## config.mk

```make
export PLATFORM = ihp-sg13g2
export DESIGN_NAME = uart_tx
export DESIGN_NICKNAME = d
export VERILOG_FILES = /design/src/rtl/uart_tx.sv
export SDC_FILE = /design/constraint.sdc
export NUM_CORES = 1
export LEC_CHECK = 0
export ABC_AREA = 1
export BUFFER_PORTS_ARGS = -buffer_cell sg13g2_buf_2
export CORE_MARGIN = 17
export CORE_UTILIZATION = 40
export DETAILED_ROUTE_END_ITERATION = 8
export GPL_TIMING_DRIVEN = 0
export SLEW_MARGIN = 20
export SYNTH_ARGS = -nofsm -noshare
export SYNTH_HDL_FRONTEND = slang
export SYNTH_SLANG_ARGS = --single-unit
```

## constraint.sdc

```tcl
create_clock -name clk -period 2.3 [get_ports clk]
set_clock_uncertainty 0.1 [all_clocks]
set_input_delay 0.23 -clock clk [delete_from_list [all_inputs] [get_ports clk]]
set_output_delay 0.23 -clock clk [all_outputs]
set_load 0.02 [all_outputs]
```

## src/rtl/uart_tx.sv

```systemverilog
// Asynchronous-serial transmitter: one start bit, data_width_p data bits sent LSB first, one stop bit.
// Takes one word per valid/ready handshake. All outputs are decoded from registered state.
//
// state | meaning
// ------+-----------------------------------------------
// IDLE  | line high, ready for a word
// START | start bit (low) for clks_per_bit_p cycles
// DATA  | shift_q[0] on the line, one bit per bit period
// STOP  | stop bit (high); done_o in its final cycle
module uart_tx #(
   parameter int data_width_p   = 8,
   parameter int clks_per_bit_p = 16
) (
   input  logic                    clk,
   input  logic                    reset_n_i,
   input  logic                    valid_i,
   input  logic [data_width_p-1:0] data_i,
   output logic                    ready_o,
   output logic                    tx_o,
   output logic                    busy_o,
   output logic                    done_o
);

   localparam int DIV_W = (clks_per_bit_p > 1) ? $clog2(clks_per_bit_p) : 1;
   localparam int BIT_W = (data_width_p > 1) ? $clog2(data_width_p) : 1;
   localparam logic [DIV_W-1:0] DIV_LAST = DIV_W'(clks_per_bit_p - 1);
   localparam logic [BIT_W-1:0] BIT_LAST = BIT_W'(data_width_p - 1);

   typedef enum logic [1:0] {IDLE, START, DATA, STOP} state_t;

   state_t                  state_q, state_d;
   logic [DIV_W-1:0]        div_q, div_d;
   logic [BIT_W-1:0]        bit_q, bit_d;
   logic [data_width_p-1:0] shift_q, shift_d;
   logic                    div_last;

   assign div_last = (div_q == DIV_LAST);

   always_ff @(posedge clk or negedge reset_n_i) begin
      if (!reset_n_i) begin
         state_q <= IDLE;
         div_q   <= '0;
         bit_q   <= '0;
         shift_q <= '0;
      end else begin
         state_q <= state_d;
         div_q   <= div_d;
         bit_q   <= bit_d;
         shift_q <= shift_d;
      end
   end

   always_comb begin
      state_d = state_q;
      div_d   = div_q;
      bit_d   = bit_q;
      shift_d = shift_q;
      case (state_q)
         IDLE: begin
            div_d = '0;
            bit_d = '0;
            if (valid_i) begin
               shift_d = data_i;
               state_d = START;
            end
         end
         START: begin
            if (div_last) begin
               div_d   = '0;
               state_d = DATA;
            end else begin
               div_d = div_q + 1'b1;
            end
         end
         DATA: begin
            if (div_last) begin
               div_d   = '0;
               shift_d = shift_q >> 1;
               if (bit_q == BIT_LAST) begin
                  bit_d   = '0;
                  state_d = STOP;
               end else begin
                  bit_d = bit_q + 1'b1;
               end
            end else begin
               div_d = div_q + 1'b1;
            end
         end
         STOP: begin
            if (div_last) begin
               div_d   = '0;
               state_d = IDLE;
            end else begin
               div_d = div_q + 1'b1;
            end
         end
         default: state_d = IDLE;
      endcase
   end

   // Line level comes straight from state so reset forces it high without waiting for a clock.
   assign tx_o    = (state_q == START) ? 1'b0 :
                    (state_q == DATA)  ? shift_q[0] : 1'b1;
   assign ready_o = (state_q == IDLE);
   assign busy_o  = (state_q != IDLE);
   assign done_o  = (state_q == STOP) && div_last;

endmodule

```

==> metrics.txt, run 1 <==
# TYPE chip_impl_metric gauge
chip_impl_info{name="outcome",value="completed"} 1
chip_impl_metric{name="final_layout_size_suffix_gt1_share",unit="%"} 19.86
chip_impl_metric{name="post-route-drc-count",unit=""} 0
chip_impl_metric{name="multi_input_area",unit="um2"} 662.3
chip_impl_metric{name="synth-seq-cells",unit=""} 17
chip_impl_info{name="timing.critical_path.mode_cell",value="sg13g2_nand2_1"} 1
chip_impl_metric{name="critical_path.n_buffers_inverters",unit=""} 1
chip_impl_info{name="synth-main-ff-cell",value="sg13g2_dfrbpq_1"} 1
chip_impl_metric{name="netlist_instances",unit=""} 114
chip_impl_metric{name="num_vias",unit=""} 786
chip_impl_metric{name="regArea",unit="um2"} 832.8
chip_impl_metric{name="synthesis.nets",unit=""} 125
chip_impl_metric{name="critical-path-max-stage-delay",unit="ns"} 0.22
chip_impl_metric{name="placement.setup.worst_slack",unit="ns"} 1.145
chip_impl_info{name="timing.hold.worst.class",value="input pin to asynchronous set/reset pin"} 1
chip_impl_metric{name="synth_top_area_share",unit="%"} 52.10
chip_impl_metric{name="synth_xor_xnor_area_share",unit="%"} 0
chip_impl_metric{name="pwr-share-clk",unit="%"} 23.1
chip_impl_metric{name="clk_pin_slew",unit="ns"} 0.06
chip_impl_metric{name="dr.first_iter.drc_count",unit=""} 58
chip_impl_metric{name="grt_antenna_before_repair",unit=""} 0
chip_impl_info{name="cts.root.buffer_cell",value="sg13g2_buf_2"} 1
chip_impl_metric{name="vias_in_the_first_global_route",unit=""} 815
chip_impl_metric{name="finalPower",unit="mW"} 0.5050
chip_impl_metric{name="final-instance-count-excl-fill",unit=""} 141
chip_impl_metric{name="final_core_utilization",unit="%"} 47.95
chip_impl_metric{name="synth.area.mux_share",unit="%"} 0
chip_impl_metric{name="grt_overflow_total",unit=""} 0
chip_impl_metric{name="power.leakage",unit="nW"} 127.8
chip_impl_metric{name="place.gp.congestion",unit=""} 0.4702
chip_impl_metric{name="critical_path_peak_fanout",unit=""} 4
chip_impl_info{name="cts_tree",value="done"} 1
chip_impl_metric{name="num_tap_cells",unit=""} 0
chip_impl_metric{name="worst_skew_pair.late_latency",unit="ns"} 0.20
chip_impl_metric{name="required",unit="ns"} 1.97
chip_impl_metric{name="final_layout_fill_cell_count",unit=""} 249
chip_impl_info{name="critical-path-slowest-cell",value="sg13g2_dfrbpq_1"} 1
chip_impl_metric{name="numCtsBuffers",unit=""} 5
chip_impl_info{name="synth_top_cells_by_count",value="sg13g2_nand2_1 (36), sg13g2_dfrbpq_1 (17), sg13g2_inv_1 (14)"} 1
chip_impl_metric{name="wl",unit="um"} 2756
chip_impl_metric{name="total_switching_power",unit="mW"} 0.07505
chip_impl_metric{name="insertedDiodeCount",unit=""} 0
chip_impl_metric{name="cts_repair_resize_count",unit=""} 0
chip_impl_metric{name="vdd_drop_max",unit="uV"} 1137
chip_impl_metric{name="setup_tns",unit="ns"} 0
chip_impl_metric{name="antenna_violating_nets_post_route",unit=""} 0
chip_impl_info{name="grt_setup_unrepaired",value="no"} 1
chip_impl_metric{name="cell_internal_pwr",unit="mW"} 0.4298
chip_impl_metric{name="horizontal_extent_of_the_die",unit="um"} 97.22
chip_impl_metric{name="slew-limit-headroom",unit="%"} 90.78
chip_impl_metric{name="detailedPlacementHpwl",unit="um"} 2082
chip_impl_metric{name="placeableCoreArea",unit="um2"} 3803
chip_impl_metric{name="synthesis.area_per_instance",unit="um2"} 14.02
chip_impl_metric{name="fin_hold_ws",unit="ns"} 0.1151
chip_impl_metric{name="number_of_max_fanout_violations_in_the_final_report",unit=""} 0
chip_impl_info{name="worstSetupPathType",value="flop to output port"} 1
chip_impl_metric{name="die_area",unit="um2"} 9451
chip_impl_metric{name="initial_core_util",unit="%"} 42.03
chip_impl_metric{name="layout_nets",unit=""} 151
chip_impl_metric{name="number_of_detailed_routing_iterations_run_before_antenna_repair",unit=""} 4
chip_impl_metric{name="worst_ep_arrival_time",unit="ns"} 0.92
chip_impl_info{name="timing.critical_path.to_type",value="output port"} 1
chip_impl_metric{name="setup_viol_count_final",unit=""} 0
chip_impl_metric{name="clock_tree.buffer_depth",unit=""} 2
chip_impl_metric{name="global_route.usage.total",unit="%"} 4.645
chip_impl_metric{name="timing_worst_slew_pin_value",unit="ns"} 0.2311
chip_impl_metric{name="maximum_number_of_pins_on_one_net_before_global_route_repair",unit=""} 9
chip_impl_metric{name="ios",unit=""} 15
chip_impl_metric{name="post-route-worst-setup-slack",unit="ns"} 1.054
chip_impl_metric{name="finalWorstPathRequiredPeriod",unit="ns"} 1.246
chip_impl_info{name="timing.critical_path.cells",value="nand2_1 -> nor2b_1 -> nand2_1 -> nor3_1 -> buf_2"} 1
chip_impl_metric{name="dieHeight",unit="um"} 97.22
chip_impl_info{name="cpLargestDelayFamily",value="simple AND/OR/NAND/NOR gates"} 1
chip_impl_metric{name="placement.cell_area",unit="um2"} 1762
chip_impl_info{name="synth_comb_area_leader",value="simple AND/OR/NAND/NOR gates"} 1
chip_impl_metric{name="hold_violation_count_in_the_final_report",unit=""} 0
chip_impl_metric{name="fin_crit_sh",unit="%"} 54.16
chip_impl_metric{name="synth_simple_gate_area_share",unit="%"} 35.19
chip_impl_metric{name="vias_per_cell",unit=""} 5.574
chip_impl_metric{name="seq_power_share",unit="%"} 74.9
chip_impl_metric{name="synth-compound-area-share",unit="%"} 6.243
chip_impl_metric{name="htree_levels",unit=""} 2
chip_impl_metric{name="postCtsHoldBufs",unit=""} 0
chip_impl_metric{name="fmax",unit="MHz"} 802.8
chip_impl_metric{name="route.detailed.wl_per_inst",unit="um"} 19.55
chip_impl_metric{name="netlist-cell-type-count",unit=""} 15
chip_impl_metric{name="syn_to_final_growth",unit="%"} 14.07
chip_impl_metric{name="postCtsSetupRepairBufs",unit=""} 0
chip_impl_metric{name="grt_first_pass_wirelength",unit="um"} 4600
chip_impl_metric{name="timing.max_cap.violations",unit=""} 0
chip_impl_info{name="yosys.area.top_type",value="sg13g2_dfrbpq_1"} 1
chip_impl_info{name="synth_most_common_cell",value="sg13g2_nand2_1"} 1
chip_impl_metric{name="power-per-cell-area",unit="nW/um2"} 277.0
chip_impl_metric{name="synth_warnings",unit=""} 1
chip_impl_metric{name="row_count",unit=""} 16
chip_impl_info{name="cell_types_occupying_the_most_area_after_synthesis",value="sg13g2_dfrbpq_1 (52%), sg13g2_nand2_1 (16%), sg13g2_nand3_1 (7.4%), sg13g2_o21ai_1 (5.1%), sg13g2_inv_1 (4.8%)"} 1
chip_impl_metric{name="drv_slew",unit=""} 0
chip_impl_metric{name="final_design_area_no_fill",unit="um2"} 1823
chip_impl_metric{name="synth.yosys.seq_area_share",unit="%"} 52.10
chip_impl_metric{name="power_frac_comb",unit="%"} 2.0
chip_impl_metric{name="netSwitchingFraction",unit="%"} 14.86
chip_impl_info{name="startpoint_type",value="flop"} 1
chip_impl_metric{name="clkSinkCount",unit=""} 17
chip_impl_metric{name="r2r_setup_slack",unit="ns"} 1.13
chip_impl_metric{name="post-place-cells",unit=""} 133
chip_impl_metric{name="port_buffers",unit=""} 14
chip_impl_metric{name="synth_area",unit="um2"} 1598
[registers in the layout (all words and copies together), names as in the netlist]
name / flops
shift_q: 8
state_q: 2
bit_q: 3
div_q: 4
[path summary, 6_finish.rpt]
path,from,to,depth (start not counted)
setup reg to reg,state_q[0]$_DFFE_PN0P_,shift_q[6]$_DFFE_PN0P_,8
hold reg to reg,div_q[0]$_DFF_PN0_,div_q[0]$_DFF_PN0_,1
hold / removal,reset_n_i,state_q[1]$_DFFE_PN0P_,1
max in group asynchronous,reset_n_i,div_q[2]$_DFF_PN0_,3
min in group clk,data_i[7],shift_q[7]$_DFFE_PN0P_,3
setup / recovery,div_q[0]$_DFF_PN0_,done_o,5
[cell families after synthesis]
logic type | Yosys count
DFF | 17
AOI/OAI and AO/OA | 11
and+or+nand+nor | 69
buffers and inverters | 17
[placed cells by master, fill, tap and decap left out]
cell type	count
sg13g2_nand2_1	36
sg13g2_buf_2	20
sg13g2_inv_1	17
sg13g2_dfrbpq_1	17
sg13g2_nand3_1	13
sg13g2_o21ai_1	9
sg13g2_nor2_1	7
sg13g2_buf_1	5
sg13g2_nor3_1	4
sg13g2_nand2_2	4
sg13g2_nor2_2	2
sg13g2_a21oi_1	2
sg13g2_nand4_1	2
sg13g2_nor2b_1	1
sg13g2_inv_4	1
sg13g2_inv_2	1
[layer usage]
metal / up-vias / wire length (um) / share of wire (%) / GRT usage [%]
Metal2: 345 / 1440 / 52 / 11.18
Metal4: 0 / 41 / 1.5 / 0
Metal1: 429 / - / - / -
Metal3: 12 / 1274 / 46 / 7.809
Metal5: - / 0 / 0 / 0
[power groups by stage]
stage / registers, mW / clock network (mW) / logic, mW
5_1_grt: 0.377 / 0.135 / 0.0113
4_1_cts: 0.378 / 0.120 / 0.0104
2_1_floorplan: 0.384 / 0 / 0.00000996
6_report: 0.378 / 0.117 / 0.0102
3_3_place_gp: 0.384 / 0 / 0.00950
3_5_place_dp: 0.384 / 0 / 0.0103
[layout make-up]
class | count | share of cell area (%)
Clock inverter | 3 | 0.8955
Timing Repair Buffer | 19 | 8.955
Buffer | 1 | 0.4975
Inverter | 16 | 5.174
Clock buffer | 5 | 2.488
Multi-Input combinational cell | 80 | 36.32
Sequential cell | 17 | 45.67
(Power assumes the default switching activity.)
==> run 2, diff against run 1 <==
- clock period: 2.3 -> 1.3 ns (I/O delays scaled with it)
==> metrics.txt, run 2 (synthesized netlist as in run 1, its figures left out) <==
# TYPE chip_impl_metric gauge
chip_impl_metric{name="finalPower",unit="mW"} 0.8948
chip_impl_metric{name="dieHeight",unit="um"} 97.22
chip_impl_metric{name="syn_to_final_growth",unit="%"} 15.10
chip_impl_metric{name="finalWorstPathRequiredPeriod",unit="ns"} 1.166
chip_impl_metric{name="die_area",unit="um2"} 9451
chip_impl_metric{name="worst_skew_pair.late_latency",unit="ns"} 0.20
chip_impl_metric{name="maximum_number_of_pins_on_one_net_before_global_route_repair",unit=""} 9
chip_impl_metric{name="initial_core_util",unit="%"} 42.03
chip_impl_metric{name="numCtsBuffers",unit=""} 5
chip_impl_metric{name="setup_viol_count_final",unit=""} 0
chip_impl_metric{name="power.leakage",unit="nW"} 127.4
chip_impl_metric{name="row_count",unit=""} 16
chip_impl_metric{name="clk_pin_slew",unit="ns"} 0.06
chip_impl_info{name="timing.hold.worst.class",value="input pin to flop"} 1
chip_impl_info{name="timing.critical_path.mode_cell",value="sg13g2_nand2_2"} 1
chip_impl_metric{name="post-place-cells",unit=""} 133
chip_impl_metric{name="grt_antenna_before_repair",unit=""} 0
chip_impl_metric{name="vias_in_the_first_global_route",unit=""} 815
chip_impl_metric{name="hold_violation_count_in_the_final_report",unit=""} 0
chip_impl_metric{name="slew-limit-headroom",unit="%"} 90.77
chip_impl_info{name="startpoint_type",value="flop"} 1
chip_impl_metric{name="fin_hold_ws",unit="ns"} 0.01539
chip_impl_metric{name="route.detailed.wl_per_inst",unit="um"} 19.51
chip_impl_metric{name="num_vias",unit=""} 787
chip_impl_metric{name="insertedDiodeCount",unit=""} 0
chip_impl_info{name="outcome",value="completed"} 1
chip_impl_metric{name="timing.max_cap.violations",unit=""} 0
chip_impl_info{name="cts.root.buffer_cell",value="sg13g2_buf_2"} 1
chip_impl_metric{name="timing_worst_slew_pin_value",unit="ns"} 0.2313
chip_impl_metric{name="post-route-worst-setup-slack",unit="ns"} 0.1342
chip_impl_metric{name="htree_levels",unit=""} 2
chip_impl_metric{name="critical-path-max-stage-delay",unit="ns"} 0.24
chip_impl_metric{name="final-instance-count-excl-fill",unit=""} 142
chip_impl_metric{name="port_buffers",unit=""} 14
chip_impl_metric{name="ios",unit=""} 15
chip_impl_metric{name="clkSinkCount",unit=""} 17
chip_impl_metric{name="drv_slew",unit=""} 0
chip_impl_metric{name="horizontal_extent_of_the_die",unit="um"} 97.22
chip_impl_info{name="critical-path-slowest-cell",value="sg13g2_dfrbpq_1"} 1
chip_impl_info{name="layout.cells.most_common_list",value="sg13g2_nand2_1 (36), sg13g2_buf_2 (20), sg13g2_inv_1 (17), sg13g2_dfrbpq_1 (17), sg13g2_nand3_1 (13)"} 1
chip_impl_metric{name="number_of_max_fanout_violations_in_the_final_report",unit=""} 0
chip_impl_metric{name="critical_path_peak_fanout",unit=""} 8
chip_impl_metric{name="global_route.usage.total",unit="%"} 4.645
chip_impl_info{name="timing.critical_path.cells",value="inv_4 -> nand2_2 -> inv_2 -> nand2_2 -> buf_1 -> nand2_2 -> nand2_1 -> nand2_1"} 1
chip_impl_metric{name="cts_repair_resize_count",unit=""} 0
chip_impl_metric{name="postCtsSetupRepairBufs",unit=""} 0
chip_impl_metric{name="final_layout_size_suffix_gt1_share",unit="%"} 19.72
chip_impl_metric{name="dr_wl_metal3",unit="um"} 1268
chip_impl_metric{name="detailedPlacementHpwl",unit="um"} 2082
chip_impl_metric{name="required",unit="ns"} 1.28
chip_impl_metric{name="largest_register_ff_count",unit=""} 8
chip_impl_metric{name="clock_tree.buffer_depth",unit=""} 2
chip_impl_metric{name="place.gp.congestion",unit=""} 0.4702
chip_impl_metric{name="postCtsHoldBufs",unit=""} 0
chip_impl_metric{name="wire_length_on_metal2",unit="um"} 1459
chip_impl_metric{name="fmax",unit="MHz"} 857.8
chip_impl_metric{name="wl",unit="um"} 2770
chip_impl_info{name="cts_tree",value="done"} 1
chip_impl_info{name="final_common_cell",value="sg13g2_nand2_1"} 1
chip_impl_metric{name="setup_tns",unit="ns"} 0
chip_impl_metric{name="routed-wl-metal4",unit="um"} 42
chip_impl_metric{name="grt_first_pass_wirelength",unit="um"} 4600
chip_impl_metric{name="vdd_drop_max",unit="uV"} 2091
chip_impl_metric{name="worst_ep_arrival_time",unit="ns"} 1.14
chip_impl_metric{name="dr.first_iter.drc_count",unit=""} 62
chip_impl_metric{name="post-route-drc-count",unit=""} 0
chip_impl_info{name="reg.largest.list",value="shift_q x8, div_q x4, bit_q x3"} 1
chip_impl_info{name="register_bank_with_the_most_flops",value="shift_q"} 1
chip_impl_metric{name="placeableCoreArea",unit="um2"} 3803
chip_impl_metric{name="antenna_violating_nets_post_route",unit=""} 0
chip_impl_metric{name="placement.setup.worst_slack",unit="ns"} 0.1448
chip_impl_info{name="timing.critical_path.to_type",value="flop"} 1
chip_impl_metric{name="num_tap_cells",unit=""} 0
chip_impl_metric{name="grt_overflow_total",unit=""} 0
chip_impl_metric{name="vias_per_cell",unit=""} 5.542
chip_impl_metric{name="fin_crit_sh",unit="%"} 89.68
chip_impl_metric{name="layout_nets",unit=""} 152
chip_impl_metric{name="number_of_detailed_routing_iterations_run_before_antenna_repair",unit=""} 4
chip_impl_info{name="worstSetupPathType",value="flop to flop"} 1
chip_impl_info{name="grt_setup_unrepaired",value="no"} 1
chip_impl_metric{name="power-per-cell-area",unit="nW/um2"} 486.4
run 2: cell type report:
type,count,area [um2]
inverters,16,94.35
flip-flops and latches,17,832.8
plain buffers,1,9.072
multi-input cells,80,662.3
clock buffers,5,45.36
clock inverters,3,16.33
fillers,247,1963
repair buffers,20,179.6
run 2: stage by stage:
stage          cell area [um2]  util [%]
6_report                  1840     48.38
5_1_grt                   1840     48.38
4_1_cts                   1823     47.95
3_5_place_dp              1762     46.33
3_3_place_gp              1725     45.37
2_1_floorplan             1598         -
run 2: worst paths after layout:
path / to / cells after the start / slack, ns / start
min: shift_q[7]$_DFFE_PN0P_ / 3 / 0.02 / data_i[7]
max: shift_q[6]$_DFFE_PN0P_ / 8 / 0.13 / state_q[0]$_DFFE_PN0P_
min reg2reg: div_q[0]$_DFF_PN0_ / 1 / 0.19 / div_q[0]$_DFF_PN0_
min in group asynchronous: state_q[1]$_DFFE_PN0P_ / 2 / 0.38 / reset_n_i
max reg2reg: shift_q[6]$_DFFE_PN0P_ / 8 / 0.13 / state_q[0]$_DFFE_PN0P_
max in group asynchronous: div_q[2]$_DFF_PN0_ / 4 / 0.15 / reset_n_i
run 2: critical path: cells and delay by family, from the launching register on:
family	cells	cell delay, ns
and+or+nand+nor	5	0.41
buffers and inverters	3	0.30
DFF	1	0.24
run 2: power breakdown:
group | total (mW) | internal [mW] | switching (mW)
combinational | 0.0198 | 0.0100 | 0.00982
sequential | 0.669 | 0.669 | 0
clock | 0.206 | 0.0832 | 0.123
total | 0.895 | 0.762 | 0.133
run 2: layer usage:
layer	share of wire [%]	vias to the layer above	GRT usage, %
Metal2	53	345	11.18
Metal4	1.5	0	0
Metal1	-	431	-
Metal5	0	-	0
Metal3	46	11	7.809
==> run 3, diff against run 2 <==
- CORE_AREA: unset -> 18 18 81 84
- CORE_MARGIN: 17 -> unset
- CORE_UTILIZATION: 40 -> unset
- DIE_AREA: unset -> 0 0 99 102
==> metrics.txt, run 3 (synthesized netlist as in run 1, its figures left out) <==
# TYPE chip_impl_metric gauge
chip_impl_info{name="outcome",value="completed"} 1
chip_impl_metric{name="port_buffers",unit=""} 14
chip_impl_metric{name="global_route.usage.total",unit="%"} 4.558
chip_impl_metric{name="numCtsBuffers",unit=""} 5
chip_impl_metric{name="grt_antenna_before_repair",unit=""} 0
chip_impl_metric{name="vias_in_the_first_global_route",unit=""} 860
chip_impl_metric{name="antenna_violating_nets_post_route",unit=""} 0
chip_impl_metric{name="setup_tns",unit="ns"} 0
chip_impl_metric{name="number_of_detailed_routing_iterations_run_before_antenna_repair",unit=""} 4
chip_impl_metric{name="layout_nets",unit=""} 152
chip_impl_metric{name="fmax",unit="MHz"} 847.6
chip_impl_metric{name="dieHeight",unit="um"} 102
chip_impl_metric{name="slew-limit-headroom",unit="%"} 90.68
chip_impl_metric{name="vias_per_cell",unit=""} 5.620
chip_impl_metric{name="syn_to_final_growth",unit="%"} 15.10
chip_impl_metric{name="final_layout_size_suffix_gt1_share",unit="%"} 19.72
chip_impl_metric{name="wl",unit="um"} 2880
chip_impl_metric{name="hold_violation_count_in_the_final_report",unit=""} 0
chip_impl_metric{name="post-route-drc-count",unit=""} 0
chip_impl_metric{name="finalWorstPathRequiredPeriod",unit="ns"} 1.180
chip_impl_info{name="reg.largest.list",value="shift_q x8, div_q x4, bit_q x3"} 1
chip_impl_info{name="layout.cells.most_common_list",value="sg13g2_nand2_1 (36), sg13g2_buf_2 (20), sg13g2_inv_1 (17), sg13g2_dfrbpq_1 (17), sg13g2_nand3_1 (13)"} 1
chip_impl_metric{name="grt_first_pass_wirelength",unit="um"} 4910
chip_impl_metric{name="dr.first_iter.drc_count",unit=""} 61
chip_impl_metric{name="insertedDiodeCount",unit=""} 0
chip_impl_metric{name="num_tap_cells",unit=""} 0
chip_impl_metric{name="timing.max_cap.violations",unit=""} 0
chip_impl_metric{name="ios",unit=""} 15
chip_impl_info{name="startpoint_type",value="flop"} 1
chip_impl_metric{name="setup_viol_count_final",unit=""} 0
chip_impl_metric{name="clkSinkCount",unit=""} 17
chip_impl_info{name="critical-path-slowest-cell",value="sg13g2_dfrbpq_1"} 1
chip_impl_metric{name="power-per-cell-area",unit="nW/um2"} 488.3
chip_impl_metric{name="placeableCoreArea",unit="um2"} 4010
chip_impl_metric{name="critical-path-max-stage-delay",unit="ns"} 0.22
chip_impl_metric{name="grt_overflow_total",unit=""} 0
chip_impl_metric{name="clk_pin_slew",unit="ns"} 0.06
chip_impl_info{name="timing.critical_path.to_type",value="flop"} 1
chip_impl_metric{name="postCtsSetupRepairBufs",unit=""} 0
chip_impl_info{name="timing.hold.worst.class",value="input pin to flop"} 1
chip_impl_metric{name="worst_ep_arrival_time",unit="ns"} 1.16
chip_impl_metric{name="horizontal_extent_of_the_die",unit="um"} 99
chip_impl_metric{name="fin_crit_sh",unit="%"} 90.75
chip_impl_metric{name="drv_slew",unit=""} 0
chip_impl_metric{name="detailedPlacementHpwl",unit="um"} 2139
chip_impl_metric{name="initial_core_util",unit="%"} 39.86
chip_impl_metric{name="clock_tree.buffer_depth",unit=""} 2
chip_impl_metric{name="largest_register_ff_count",unit=""} 8
chip_impl_info{name="final_common_cell",value="sg13g2_nand2_1"} 1
chip_impl_metric{name="cts_repair_resize_count",unit=""} 0
chip_impl_metric{name="power.leakage",unit="nW"} 138.9
chip_impl_info{name="register_bank_with_the_most_flops",value="shift_q"} 1
chip_impl_metric{name="route.detailed.wl_per_inst",unit="um"} 20.28
chip_impl_info{name="cts.root.buffer_cell",value="sg13g2_buf_2"} 1
chip_impl_info{name="timing.critical_path.cells",value="nand3_1 -> nor2_2 -> nand2_2 -> buf_1 -> nand2_2 -> nand2_1 -> nand2_1"} 1
chip_impl_metric{name="place.gp.congestion",unit=""} 0.4718
chip_impl_info{name="cts_tree",value="done"} 1
chip_impl_info{name="worstSetupPathType",value="flop to flop"} 1
chip_impl_metric{name="number_of_max_fanout_violations_in_the_final_report",unit=""} 0
chip_impl_metric{name="maximum_number_of_pins_on_one_net_before_global_route_repair",unit=""} 9
chip_impl_metric{name="num_vias",unit=""} 798
chip_impl_metric{name="critical_path_peak_fanout",unit=""} 8
chip_impl_metric{name="final_core_utilization",unit="%"} 45.88
chip_impl_info{name="grt_setup_unrepaired",value="no"} 1
chip_impl_metric{name="htree_levels",unit=""} 2
chip_impl_metric{name="timing_worst_slew_pin_value",unit="ns"} 0.2338
chip_impl_metric{name="row_count",unit=""} 17
chip_impl_metric{name="worst_skew_pair.late_latency",unit="ns"} 0.20
chip_impl_metric{name="vdd_drop_max",unit="uV"} 4104
chip_impl_metric{name="die_area",unit="um2"} 10100
chip_impl_metric{name="r2r_setup_slack",unit="ns"} 0.12
chip_impl_metric{name="required",unit="ns"} 1.28
==> run 3: cell counts in the layout (fill, tap and decap cells not counted) <==
No cell type changed its count.
==> run 3: cell type report <==
class,instances,area (um2)
inverters,16,94.35
clock inverters,3,16.33
flip-flops and latches,17,832.8
repair buffers,20,179.6
clock buffers,5,45.36
multi-input cells,80,662.3
plain buffers,1,9.072
fillers,268,2170
==> run 3: layer usage <==
metal	global-route usage [%]	up-vias	routed length, um
Metal1	-	430	-
Metal2	11.33	350	1518
Metal3	7.284	18	1289
Metal4	0	0	72
Metal5	0	-	0
==> run 3: metrics by stage <==
step	total power [mW]	hold WS [ns]	instances	setup slack, ns	instance area (um2)
4_1_cts	0.9055	0.002195	141	0.1354	1823
2_1_floorplan	0.6795	0.1270	114	0.2990	1598
6_report	0.8984	0.02442	142	0.1202	1840
5_1_grt	0.9355	0.0007515	142	0.001999	1840
3_3_place_gp	0.6957	0.1751	128	0.2040	1725
3_5_place_dp	0.6977	0.1838	133	0.1531	1762
==> run 3: path summary, 6_finish.rpt <==
kind,startpoint,endpoint,depth (start not counted)
min in group asynchronous,reset_n_i,state_q[1]$_DFFE_PN0P_,2
max in group asynchronous,reset_n_i,div_q[3]$_DFF_PN0_,3
worst min register to register,div_q[0]$_DFF_PN0_,div_q[0]$_DFF_PN0_,1
worst max register to register,div_q[0]$_DFF_PN0_,shift_q[0]$_DFFE_PN0P_,7
worst max-delay path,div_q[0]$_DFF_PN0_,shift_q[0]$_DFFE_PN0P_,7
worst min-delay path,data_i[7],shift_q[7]$_DFFE_PN0P_,3
==> run 3: worst max-delay path, delay by kind of cell, from the launching register on <==
kind | cells | cell delay, ns
AND/OR/NAND/NOR | 6 | 0.59
flip-flops | 1 | 0.22
buffers and inverters | 1 | 0.16
==> run 3: report_power, final <==
part           internal, mW  switching, mW  total [mW]
Combinational        0.0100        0.00985      0.0199
Sequential            0.669              0       0.669
Clock                0.0834          0.126       0.210
==> run 3: repair_timing <==
item                                   in CTS  in global routing
hold buffers                                0                  1
endpoints found under the hold margin       0                  1
setup endpoints to repair                   0                  1
